[src/rtl/axis_deserializer.sv]
// axis_deserializer: packs narrow up words into wide down words, first word in lane 0.
// One closed group can wait in the assembly register while the output word is stalled.
module axis_deserializer #(
    parameter int DATA_NB    = 2,
    parameter int DATA_WIDTH = 8
) (
    input  logic                          clk,
    input  logic                          rst,
    output logic                          up_ready,
    input  logic                          up_valid,
    input  logic [DATA_WIDTH-1:0]         up_data,
    input  logic                          up_last,
    input  logic                          down_ready,
    output logic                          down_valid,
    output logic [DATA_WIDTH*DATA_NB-1:0] down_data,
    output logic [DATA_NB-1:0]            down_keep,
    output logic                          down_last
);
    localparam int CW = DATA_NB > 1 ? $clog2(DATA_NB) : 1;
    localparam int DW = DATA_WIDTH * DATA_NB;

    logic [CW-1:0]      cnt_q, cnt_d;
    logic [DW-1:0]      asm_data_q, asm_data_d, merge_data;
    logic [DATA_NB-1:0] asm_keep_q, asm_keep_d, merge_keep;
    logic               asm_last_q, asm_last_d;
    logic               pending_q, pending_d;
    logic               down_valid_q, down_valid_d;
    logic [DW-1:0]      down_data_q, down_data_d;
    logic [DATA_NB-1:0] down_keep_q, down_keep_d;
    logic               down_last_q, down_last_d;
    logic               out_free, up_fire, closing, load;

    assign up_ready = rst & ~pending_q;
    assign out_free = ~down_valid_q | down_ready;
    assign up_fire  = up_valid & up_ready;
    assign closing  = up_fire & (up_last | (cnt_q == CW'(DATA_NB - 1)));
    assign load     = out_free & (closing | pending_q);

    always_comb begin
        merge_data = asm_data_q;
        merge_keep = asm_keep_q;
        for (int i = 0; i < DATA_NB; i++) begin
            if (cnt_q == CW'(i)) begin
                merge_data[i*DATA_WIDTH +: DATA_WIDTH] = up_data;
                merge_keep[i] = 1'b1;
            end
        end
    end

    always_comb begin
        cnt_d      = cnt_q;
        asm_data_d = asm_data_q;
        asm_keep_d = asm_keep_q;
        asm_last_d = asm_last_q;
        pending_d  = pending_q;
        if (pending_q) begin
            if (out_free) begin
                asm_data_d = '0;
                asm_keep_d = '0;
                asm_last_d = 1'b0;
                pending_d  = 1'b0;
            end
        end else if (up_fire) begin
            if (!closing) begin
                asm_data_d = merge_data;
                asm_keep_d = merge_keep;
                cnt_d      = cnt_q + CW'(1);
            end else begin
                cnt_d      = '0;
                asm_data_d = out_free ? '0 : merge_data;
                asm_keep_d = out_free ? '0 : merge_keep;
                asm_last_d = out_free ? 1'b0 : up_last;
                pending_d  = ~out_free;
            end
        end
    end

    // A pending group always has priority; otherwise the freshly closed group loads.
    always_comb begin
        down_valid_d = load | (down_valid_q & ~down_ready);
        down_data_d  = load ? (pending_q ? asm_data_q : merge_data) : down_data_q;
        down_keep_d  = load ? (pending_q ? asm_keep_q : merge_keep) : down_keep_q;
        down_last_d  = load ? (pending_q ? asm_last_q : up_last) : down_last_q;
    end

    always_ff @(posedge clk or negedge rst) begin
        if (!rst) begin
            cnt_q        <= '0;
            asm_data_q   <= '0;
            asm_keep_q   <= '0;
            asm_last_q   <= 1'b0;
            pending_q    <= 1'b0;
            down_valid_q <= 1'b0;
            down_data_q  <= '0;
            down_keep_q  <= '0;
            down_last_q  <= 1'b0;
        end else begin
            cnt_q        <= cnt_d;
            asm_data_q   <= asm_data_d;
            asm_keep_q   <= asm_keep_d;
            asm_last_q   <= asm_last_d;
            pending_q    <= pending_d;
            down_valid_q <= down_valid_d;
            down_data_q  <= down_data_d;
            down_keep_q  <= down_keep_d;
            down_last_q  <= down_last_d;
        end
    end

    assign down_valid = down_valid_q;
    assign down_data  = down_data_q;
    assign down_keep  = down_keep_q;
    assign down_last  = down_last_q;
endmodule

[config.mk]
export PLATFORM = asap7
export DESIGN_NAME = axis_deserializer
export DESIGN_NICKNAME = d
export VERILOG_FILES = /design/src/rtl/axis_deserializer.sv
export SDC_FILE = /design/constraint.sdc
export NUM_CORES = 1
export LEC_CHECK = 0
export BUFFER_PORTS_ARGS = -buffer_cell BUFx2_ASAP7_75t_R
export CAP_MARGIN = 20
export CORE_MARGIN = 2
export CORE_UTILIZATION = 50
export CORNER = BC
export DETAILED_ROUTE_END_ITERATION = 7
export PLACE_DENSITY = 0.75
export SYNTH_ARGS = -nofsm -noshare
export SYNTH_HDL_FRONTEND = slang
export SYNTH_SLANG_ARGS = --single-unit
[constraint.sdc]
# times in ps, capacitances in fF
create_clock -name clk -period 160 [get_ports clk]
set_input_delay 8 -clock clk [delete_from_list [all_inputs] [get_ports clk]]
set_output_delay 8 -clock clk [all_outputs]
set_load 0.5 [all_outputs]
=== After elaboration in Yosys (flattened, before gate mapping) ===
Cells that the tools add are included.

* $add $sub $neg: 1
* Bitwise gates (word level): 13
* Eq/ne operators: 1
* Muxes and demuxes: 27
* Reduce and logical (&&, ||, !) cells: 5

{| class="wikitable"
|+ Operators by type and width
! kind !! number
|-
| $mux 16 || 6
|-
| $mux 8 || 2
|-
| $mux 1 || 13
|-
| $mux 2 || 6
|-
| $and 1x1->1 || 5
|-
| $not 1->1 || 4
|-
| $or 1x1->1 || 4
|-
| $reduce_and 2->1 || 2
|-
| $reduce_bool 2->1 || 2
|-
| $reduce_and 3->1 || 1
|-
| $ne 2x1->1 const B || 1
|-
| $add 1x1->1 const B || 1
|}

* Input port bits: 13
* Output and inout bits: 21
* Word-level logic and storage cells: 56
* Register bits: 41

=== Longest topological paths before layout ===
Gate-level depths: netlist of run 1.

* Word-level depth: 7
* Depth in mapped cells: 7
* Mapped depth without buffers: 4

=== Worst setup path after synthesis of run 1 ===
OpenSTA, ideal clock, no wires.

* Path type: flip-flop to flip-flop
* From: reg pending_q
* To: reg asm_data_q[10]
* Setup slack: -10.8 ps
* Cell stages (with the launch flop): 8
* Library setup time: 15.5 ps
* Data required time: 144.5 ps
* Arrival time: 155.3 ps
* Period minus slack after synthesis: 170.8 ps
* Buffers on the path: 3
* Cell sequence: DFFASRHQNx1 -> BUFx6f -> NAND3x2 -> AO211x2 -> BUFx12f -> NAND2x2 -> BUFx12f -> OAI22x1

* Cells in the longest elaborated chain, start to end: 7
* Elaborated cells between the ends (all ways): 10
* Those cells by class: 1 x eq/ne; 3 x mux; 4 x bitwise; 2 x reduce/logical

{| class="wikitable"
|+ Ends and longest elaborated chain
! what !! RTL line !! text
|-
| start: declaration || 26 || <nowiki>logic pending_q, pending_d;</nowiki>
|-
| start signal: assignment || 102 || <nowiki>pending_q <= pending_d;</nowiki>
|-
| $not 1->1 (no source line) || -- ||
|-
| $and 1x1->1 || 33 || <nowiki>assign up_ready = rst & ~pending_q;</nowiki>
|-
| $and 1x1->1 || 35 || <nowiki>assign up_fire = up_valid & up_ready;</nowiki>
|-
| $and 1x1->1 || 36 || <nowiki>assign closing = up_fire & (up_last | (cnt_q == CW'(DATA_NB - 1)));</nowiki>
|-
| $mux 16 || 64 || <nowiki>if (!closing) begin</nowiki>
|-
| $mux 16 || 63 || <nowiki>end else if (up_fire) begin</nowiki>
|-
| $mux 16 || 56 || <nowiki>if (pending_q) begin</nowiki>
|-
| end signal: assignment || 99 || <nowiki>asm_data_q <= asm_data_d;</nowiki>
|-
| end: declaration || 23 || <nowiki>logic [DW-1:0] asm_data_q, asm_data_d, merge_data;</nowiki>
|}

Several ways; a longest one is shown, not always the timed one. The select of a mux whose other input is x is not followed.
A chain may end at the register's enable or synchronous reset.

=== Worst setup path in the final report of run 1 ===
* From: reg pending_q
* To: reg asm_data_q[7]

The elaborated chain is that of the path after synthesis.

==> out/results.ini, run 1 <==
[detailed_routing]
vias=2634
drc_errors=0
firstDrtPassIters=4
drt_iter0_markers=66
vias_per_cell=6.52
antenna_left=0
postRouteWirelength_um=742
wl_per_cell_um=1.84

[floorplanning]
top_level_ports=34
die_area_um2=152
rows=30
die_w_um=12.3
start_util_pct=51.7
die_h_um=12.3
core_area_um2=66.9

[clock_network]
cts_sinks=41
cts.htree.levels=2
cts.reportedPaths.clkPinSlew_ps=27
numCtsBuffers=5
cts_tree=built
insertion_delay_ps=40
cts-root-buf=BUFx2
cts_max_path_buffers=2

[grt]
overflow=0
grt_pass1_wl_mm=1.15
grt_max_degree=35
grt_usage_pct=5.75
grt_pass1_vias=2371

[timing]
skew_ps=3.26
finalSetupViolCount=27
slew_headroom_pct=71.5
tightest_slew_ps=91.1
hold_violations=0
rsz0062_at_grt=yes
fmax_mhz=6000
tns_ps=-100
post-route-period-util_pct=104
maxSlewViolCount=0
layout_setup_ws_ps=-6.54
min_period_ps=167

[min_path]
hp-class=primary input to asynchronous set/reset pin

[power_and_ir_drop]
clkPwrFrac_pct=16.7
internal_power_w=0.00103
p_seq_share_pct=41.4
p_sw_w=0.000539
pwr-share-comb_pct=41.8
p_per_area_mw_per_mm2=35700
switching_share_pct=34.4
finalPower_w=0.00157
leakagePower_nw=22.3
ir_drop_mv=9.64

[synthesis]
synth-simple-area-share_pct=16.8
yosys.area.top_type=DFFASRHQNx1
yosysTopAreaCellShare_pct=44.9
synth.avg_cell_area_um2=0.147
synth_compound_area_share_pct=29.4
synthXorXnorAreaFrac_pct=0
synth_area_leaders=DFFASRHQNx1 45%, OAI22x1 7.2%, AO21x1 6.6%, NAND2x1 6.1%, OR2x2 4.6%
synth_comb_area_leader=compound AO/OA/AOI/OAI gates
async_reset_ff_share_pct=100
yosysSeqAreaShare_pct=44.9
synthCells=235
mappedNetlistArea_um2=34.6
synth_cell_types=27
yosys.area_share.adder_pct=0
synth_seq_cells=41
ys_warn_count=1
ys.flop_type=DFFASRHQNx1

[finish]
syn2layout_area_growth_pct=27.1
final_common_cell=BUFx2
num_antenna_cells=0
nets=356
layout_common_cells=50 x BUFx2, 41 x DFFASRHQNx1, 41 x TIEHIx1
final_area_um2=43.9
drive_above_1_share_pct=41.9

[run]
maxCapViolCount=0

[status]
outcome=finished, violations left
violations=negative setup slack

[critical_path]
required_ps=187
critPathKind=flip-flop to flip-flop
cp.arrival_ps=194
path_max_fanout=8
start_kind=flip-flop
cp-end-kind=flip-flop

[placement]
gp_congestion=0.542
placed_area_um2=41.1
io_buffers=33
place_ws_ps=-3.14
hpwlAfterDp_um=518

layer usage:
layer | wire length [um] | up-vias | track usage (%)
M7 | 0 | - | 0
M1 | - | 984 | -
M2 | 270 | 1459 | 12.9
M5 | 17 | 0 | 1.11
M6 | 0 | 0 | 0
M3 | 362 | 169 | 11.8
M4 | 91 | 22 | 2.10
per-stage QoR:
| step | instances | hold slack (ps) | utilization (%) |
|---|---|---|---|
| floorplan | 275 | -8.90 | - |
| global placement | 375 | 31.8 | 61.4 |
| detailed placement | 375 | 31.8 | 61.4 |
| CTS | 397 | 3.57 | 64.7 |
| global route | 404 | 2.21 | 65.7 |
| finish | 404 | 1.92 | 65.7 |
synth_stat cells, drive strengths merged (5+ instances only):
cell type  instances
BUF               17
AND3               5
AO21              27
OR2               18
OAI21              7
DFFASRHQN         41
AOI21              9
OA211             11
INV               28
AND2              12
OAI22             17
OA222              7
NAND2             25
timing repair:
item,in CTS,in global routing
pin swaps,0,3
endpoints found under the hold margin,58,0
setup buffers,2,3
setup endpoints to repair,30,35
cloned,1,4
hold buffers,11,0
gates resized for setup,7,4
final timing paths:
check	slack, ps	end	depth (start not counted)	start
min reg2reg	40	down_data[5]	1	down_data[5]
max	-7	asm_data_q[7]	4	pending_q
max reg2reg	-7	asm_data_q[7]	4	pending_q
min in group clk	4	pending_q	4	down_ready
min	2	down_valid	3	rst
max in group asynchronous	126	down_data[13]	3	rst
area by class of cell:
cell class                 instances  area, um2
tie                               41       1.79
tap                               60       1.75
clock buffer                       8      0.904
timing repair buffer              76       6.42
sequential                        41       15.5
multi-input combinational        150       16.3
inverter                          28       1.25
fill                             384       23.0
power groups by stage:
| stage | Sequential [W] | Combinational [W] | Clock [W] |
|---|---|---|---|
| 2_1_floorplan | 0.000646 | 0.000455 | 0 |
| 3_3_place_gp | 0.000658 | 0.000629 | 0 |
| 3_5_place_dp | 0.000659 | 0.000633 | 0 |
| 4_1_cts | 0.000648 | 0.000646 | 0.000264 |
| 5_1_grt | 0.000658 | 0.000695 | 0.000276 |
| 6_report | 0.000649 | 0.000656 | 0.000262 |
cell families after synthesis:
logic type	count (synthesis)
flip-flops	41
buffers and inverters	45
other	1
AND/OR/NAND/NOR	63
AO/OA/AOI/OAI	85
worst max-delay path: stages (launching register included):
cell         delay [ps]
DFFASRHQNx1          54
AND3x2               33
AO21x2               27
AND4x1               25
AO21x1               13
sequential cells by signal (all words and copies together), names as in the netlist, 2 cells and up:
signal and count:
asm_keep_q 2, down_keep 2, down_data 16, asm_data_q 16
(Power assumes the default switching activity.)
==> run 2, diff against run 1 <==
--- a/config.mk
+++ b/config.mk
@@ -10,6 +10,7 @@
 export CORE_MARGIN = 2
 export CORE_UTILIZATION = 50
 export CORNER = BC
+export CTS_CLUSTER_DIAMETER = 15
 export DETAILED_ROUTE_END_ITERATION = 7
 export PLACE_DENSITY = 0.75
 export SYNTH_ARGS = -nofsm -noshare
==> constraint.sdc (replaced) <==
# times in ps, capacitances in fF
create_clock -name clk -period 160 [get_ports clk]
set_input_delay 0 -clock clk [delete_from_list [all_inputs] [get_ports clk]]
set_output_delay 0 -clock clk [all_outputs]
set_load 0.5 [all_outputs]
==> out/results.ini, run 2 (same netlist as run 1, synthesis figures left out) <==
[status]
outcome=finished, violations left
violations=negative hold slack, negative setup slack

[timing]
rsz0062_at_grt=yes
maxSlewViolCount=0  ; unchanged
skew_ps=3.50  ; +0.240 ps
finalSetupViolCount=29  ; +7.4%
fmax_mhz=5960  ; -0.82%
timing.hold.ws_ps=-0.920  ; -2.84 ps
min_period_ps=168  ; +1.37 ps
post-route-period-util_pct=105  ; +0.86 points
tightest_slew_ps=89.0  ; -2.14 ps
hold_violations=2  ; +2
tns_ps=-86.2  ; +14.0 ps
layout_setup_ws_ps=-7.91  ; -1.37 ps
slew_headroom_pct=72.2  ; +0.67 points

[power_and_ir_drop]
clkPwrFrac_pct=16.9  ; +0.2 points
p_seq_share_pct=41.6  ; +0.2 points
pwr-share-comb_pct=41.5  ; -0.3 points
ir_drop_mv=9.56  ; -0.82%
leakagePower_nw=22.4  ; +0.41%
p_sw_w=0.000538  ; -0.27%
internal_power_w=0.00102  ; -0.70%
p_per_area_mw_per_mm2=35300  ; -0.91%
switching_share_pct=34.5  ; +0.098 points

[floorplanning]
die_w_um=12.3  ; unchanged
core_area_um2=66.9  ; unchanged
start_util_pct=51.7  ; unchanged
die_area_um2=152  ; unchanged
rows=30  ; unchanged
die_h_um=12.3  ; unchanged
top_level_ports=34  ; unchanged

[critical_path]
reg2reg_depth=5  ; +1
r2r_slack_ps=-8  ; about the same
cp-end-kind=flip-flop
start_kind=flip-flop
path_max_fanout=5  ; -3
cp.arrival_ps=196  ; +2 ps
critPathKind=flip-flop to flip-flop
required_ps=188  ; about the same

[detailed_routing]
firstDrtPassIters=4  ; unchanged
wl_per_cell_um=1.81  ; -1.7%
vias_per_cell=6.54  ; +0.24%
wl_m4_um=86  ; -5.5%
drc_errors=0  ; unchanged
wl_m2_um=262  ; -3.0%
postRouteWirelength_um=735  ; -0.94%
wl_m3_um=372  ; +2.8%
antenna_left=0  ; unchanged
vias=2660  ; +0.99%
drt_iter0_markers=55  ; -17%

[grt]
grt_pass1_vias=2402  ; +1.3%
overflow=0  ; unchanged
grt_max_degree=35  ; unchanged
grt_pass1_wl_mm=1.16  ; +1.2%
grt_usage_pct=5.83  ; +0.087 points

[run]
maxCapViolCount=0  ; unchanged

[placement]
hpwlAfterDp_um=518  ; unchanged
io_buffers=33  ; unchanged
dp.cells=375  ; unchanged
gp_congestion=0.542  ; unchanged

[clock_network]
cts_max_path_buffers=2  ; unchanged
cts_tree=built
cts-root-buf=BUFx2
numCtsBuffers=5  ; unchanged
cts_sinks=41  ; unchanged
cts.reportedPaths.clkPinSlew_ps=31  ; +4 ps
cts.htree.levels=2  ; unchanged
insertion_delay_ps=41  ; about the same

[finish]
nets=359  ; +0.84%
utilization_pct=65.9  ; +0.24 points
drive_above_1_share_pct=42.1  ; +0.21 points
layout_common_cells=59 x BUFx2, 41 x DFFASRHQNx1, 41 x TIEHIx1
fillers=378  ; -1.6%
syn2layout_area_growth_pct=27.5
final_cells=407  ; +0.74%
final_common_cell=BUFx2
num_antenna_cells=0  ; unchanged

[min_path]
hp-class=primary input to flip-flop
hold_depth=5

[run 2: changes by cell type in the layout (fill, tap and decap cells not counted), sizes merged]
cell / delta
BUF: +4
OA21: -1
[run 2: per-layer routing]
metal  global-route usage, %  part of all wire, %  up-vias
M1                         -                    -      988
M2                      12.8                   36     1470
M3                      12.2                   51      183
M4                      2.16                   12       19
M5                      1.11                  2.0        0
M6                         0                    0        0
M7                         0                    0        -
[run 2: worst max-delay path: stages (launching register included)]
cell,delay [ps]
DFFASRHQNx1,55
BUFx3,22
NAND3x2,11
AO211x2,28
AND4x1,25
AO21x1,14
[run 2: final timing paths]
| path | from | to |
|---|---|---|
| max | pending_q | asm_data_q[7] |
| min | up_data[4] | asm_data_q[12] |
| max reg2reg | pending_q | asm_data_q[7] |
| min reg2reg | down_data[5] | down_data[5] |
| max in group asynchronous | rst | down_data[13] |
| min in group asynchronous | rst | down_valid |
[run 2: layout make-up]
type                       instances  area, um2  share of cell area (%)
multi-input combinational        149       16.2                    36.7
clock buffer                       8      0.904                    2.05
timing repair buffer              80       6.69                    15.2
tie                               41       1.79                    4.07
sequential                        41       15.5                    35.2
tap                               60       1.75                    3.97
inverter                          28       1.25                    2.84
[run 2: power groups by stage]
stage          Clock, W  Combinational [W]  Sequential [W]
2_1_floorplan         0           0.000455        0.000646
5_1_grt        0.000276           0.000684        0.000657
4_1_cts        0.000264           0.000648        0.000648
6_report       0.000264           0.000646        0.000648
3_5_place_dp          0           0.000633        0.000659
3_3_place_gp          0           0.000629        0.000658
[run 2: timing repair]
item,4_1_cts,5_1_grt
setup buffers,0,2
gates cloned,1,1
pin swaps,2,8
gates resized for setup,7,1
hold buffers,17,3
setup endpoints to repair,30,35
endpoints found under the hold margin,69,4
[run 2: stage by stage]
stage / power [W] / setup slack, ps / cell area [um2]
2_1_floorplan: 0.00110 / -10.8 / 36.3
3_3_place_gp: 0.00129 / -1.82 / 41.1
3_5_place_dp: 0.00129 / -3.14 / 41.1
4_1_cts: 0.00156 / -5.00 / 43.6
5_1_grt: 0.00162 / -10.6 / 44.1
6_report: 0.00156 / -7.91 / 44.1
==> run 3, diff against run 2 <==
==> config.mk (replaced) <==
export PLATFORM = asap7
export DESIGN_NAME = axis_deserializer
export DESIGN_NICKNAME = d
export VERILOG_FILES = /design/src/rtl/axis_deserializer.sv
export SDC_FILE = /design/constraint.sdc
export NUM_CORES = 1
export LEC_CHECK = 0
export CORE_MARGIN = 2
export CORE_UTILIZATION = 50
export CORNER = BC
export CTS_CLUSTER_DIAMETER = 15
export DETAILED_ROUTE_END_ITERATION = 7
export DONT_BUFFER_PORTS = 1
export PLACE_DENSITY = 0.7
export REMOVE_ABC_BUFFERS = 1
export SYNTH_ARGS = -nofsm -noshare
export SYNTH_HDL_FRONTEND = slang
export SYNTH_SLANG_ARGS = --single-unit
==> out/results.ini, run 3 (same netlist as run 1, synthesis figures left out) <==
[critical_path]
cp.arrival_ps=199  ; +4 ps
required_ps=187  ; about the same
cp-end-kind=flip-flop
path_delay_family=flip-flops
crit_path_top_delay_cell=DFFASRHQNx1
start_kind=flip-flop
critPathKind=flip-flop to flip-flop
critPathMaxStageDelay_ps=60  ; +5 ps
path_max_fanout=7  ; +2
path_cells=INVx2, BUFx6f, OA211x2, AO32x1, AO21x1
path_buf_inv=2  ; +1

[floorplanning]
die_h_um=12.3  ; unchanged
die_area_um2=152  ; unchanged
core_area_um2=66.9  ; unchanged
die_w_um=12.3  ; unchanged
start_util_pct=51.7  ; unchanged
rows=30  ; unchanged
top_level_ports=34  ; unchanged

[detailed_routing]
vias=2597  ; -2.4%
drt_iter0_markers=73  ; +33%
wl_per_cell_um=1.93  ; +6.6%
postRouteWirelength_um=751  ; +2.2%
firstDrtPassIters=3  ; -1
drc_errors=0  ; unchanged
antenna_left=0  ; unchanged
vias_per_cell=6.66  ; +1.9%

[finish]
num_antenna_cells=0  ; unchanged
syn2layout_area_growth_pct=24.4
nets=344  ; -4.2%
drive_above_1_share_pct=41.2  ; -0.86 points
layout_common_cells=41 x DFFASRHQNx1, 41 x TIEHIx1, 35 x BUFx2

[timing]
finalSetupViolCount=34  ; +17%
timing.hold.ws_ps=-3.41  ; -2.49 ps
post-route-period-util_pct=108  ; +3.0 points
tightest_slew_ps=142  ; +52.9 ps
rsz0062_at_grt=yes
slew_headroom_pct=55.7  ; -17 points
min_period_ps=173  ; +4.82 ps
hold_violations=3  ; +1
fmax_mhz=5790  ; -2.8%
layout_setup_ws_ps=-12.7  ; -4.82 ps
skew_ps=2.98  ; -0.526 ps
maxSlewViolCount=0  ; unchanged

[clock_network]
cts.htree.levels=2  ; unchanged
cts-root-buf=BUFx2
cts_tree=built
cts.reportedPaths.clkPinSlew_ps=26  ; -4 ps
numCtsBuffers=5  ; unchanged
insertion_delay_ps=39  ; -2 ps
cts_sinks=41  ; unchanged
cts_max_path_buffers=2  ; unchanged

[min_path]
hp-class=primary input to asynchronous set/reset pin

[grt]
grt_max_degree=43  ; +23%
grt_usage_pct=5.84  ; +0.011 points
grt_pass1_wl_mm=1.16  ; -0.69%
overflow=0  ; unchanged
grt_pass1_vias=2267  ; -5.6%

[placement]
io_buffers=0  ; -100%
place_ws_ps=-6.83  ; -3.69 ps
gp_congestion=0.543  ; +0.15%
hpwlAfterDp_um=492  ; -5.1%

[status]
outcome=finished, violations left
violations=negative hold slack, negative setup slack

[power_and_ir_drop]
p_per_area_mw_per_mm2=33600  ; -4.9%
ir_drop_mv=6.99  ; -27%
leakagePower_nw=22.1  ; -1.5%

[run]
maxCapViolCount=0  ; unchanged

run 3: what timing repair did:
| action | in CTS | in global routing |
|---|---|---|
| hold buffers | 33 | 1 |
| gates resized for setup | 5 | 20 |
| setup buffers | 0 | 2 |
| endpoints found under the hold margin | 80 | 2 |
| cloned | 2 | 4 |
| setup endpoints to repair | 28 | 37 |
| pin swaps | 3 | 11 |
run 3: where the power goes:
| part | total (W) | internal [W] | switching (W) | leakage, nW |
|---|---|---|---|---|
| registers | 0.000649 | 0.000539 | 0.000110 | 4.70 |
| logic | 0.000593 | 0.000307 | 0.000285 | 16.9 |
| clock network | 0.000203 | 0.0000847 | 0.000119 | 0.446 |
| total | 0.00144 | 0.000931 | 0.000514 | 22.1 |
run 3: final cells by class:
type	instances	area (um2)
clock buffer	6	0.598
multi-input combinational	150	16.3
timing repair buffer	64	5.77
tie	41	1.79
tap	60	1.75
sequential	41	15.5
inverter	28	1.24
fill	376	23.9
run 3: layer usage:
layer	track usage (%)	routed length [um]	up-vias
M1	-	-	958
M2	13.6	261	1441
M3	11.5	373	175
M4	2.03	94	23
M5	1.32	21	0
M6	0	0	0
M7	0	0	-
run 3: per-stage QoR:
stage	instances	total power (W)	utilization (%)	instance area, um2	setup TNS (ps)
floorplan	258	0.00108	-	34.5	-4057
global placement	344	0.00118	58.1	38.9	-1.77
detailed placement	344	0.00119	58.1	38.9	-64.1
CTS	385	0.00143	63.1	42.3	-70.7
global route	390	0.00150	64.3	43.0	-340
finish	390	0.00144	64.3	43.0	-251
run 3: path summary, 6_finish.rpt:
check,from,to,slack [ps],cells past startpoint
hold reg to reg,down_data[3],down_data[3],40,1
min in group clk,up_data[7],down_data[15],-0.1,5
setup reg to reg,cnt_q,down_data[7],-13,5
hold / removal,rst,down_valid,-3,2
max in group asynchronous,rst,asm_keep_q[1],106,3
setup / recovery,cnt_q,down_data[7],-13,5
run 3: worst register-to-register path, stage delays in order, from the launching register on:
cell and delay (ps):
DFFASRHQNx1 60, INVx2 24, BUFx6f 21, OA211x2 23, AO32x1 19, AO21x1 14
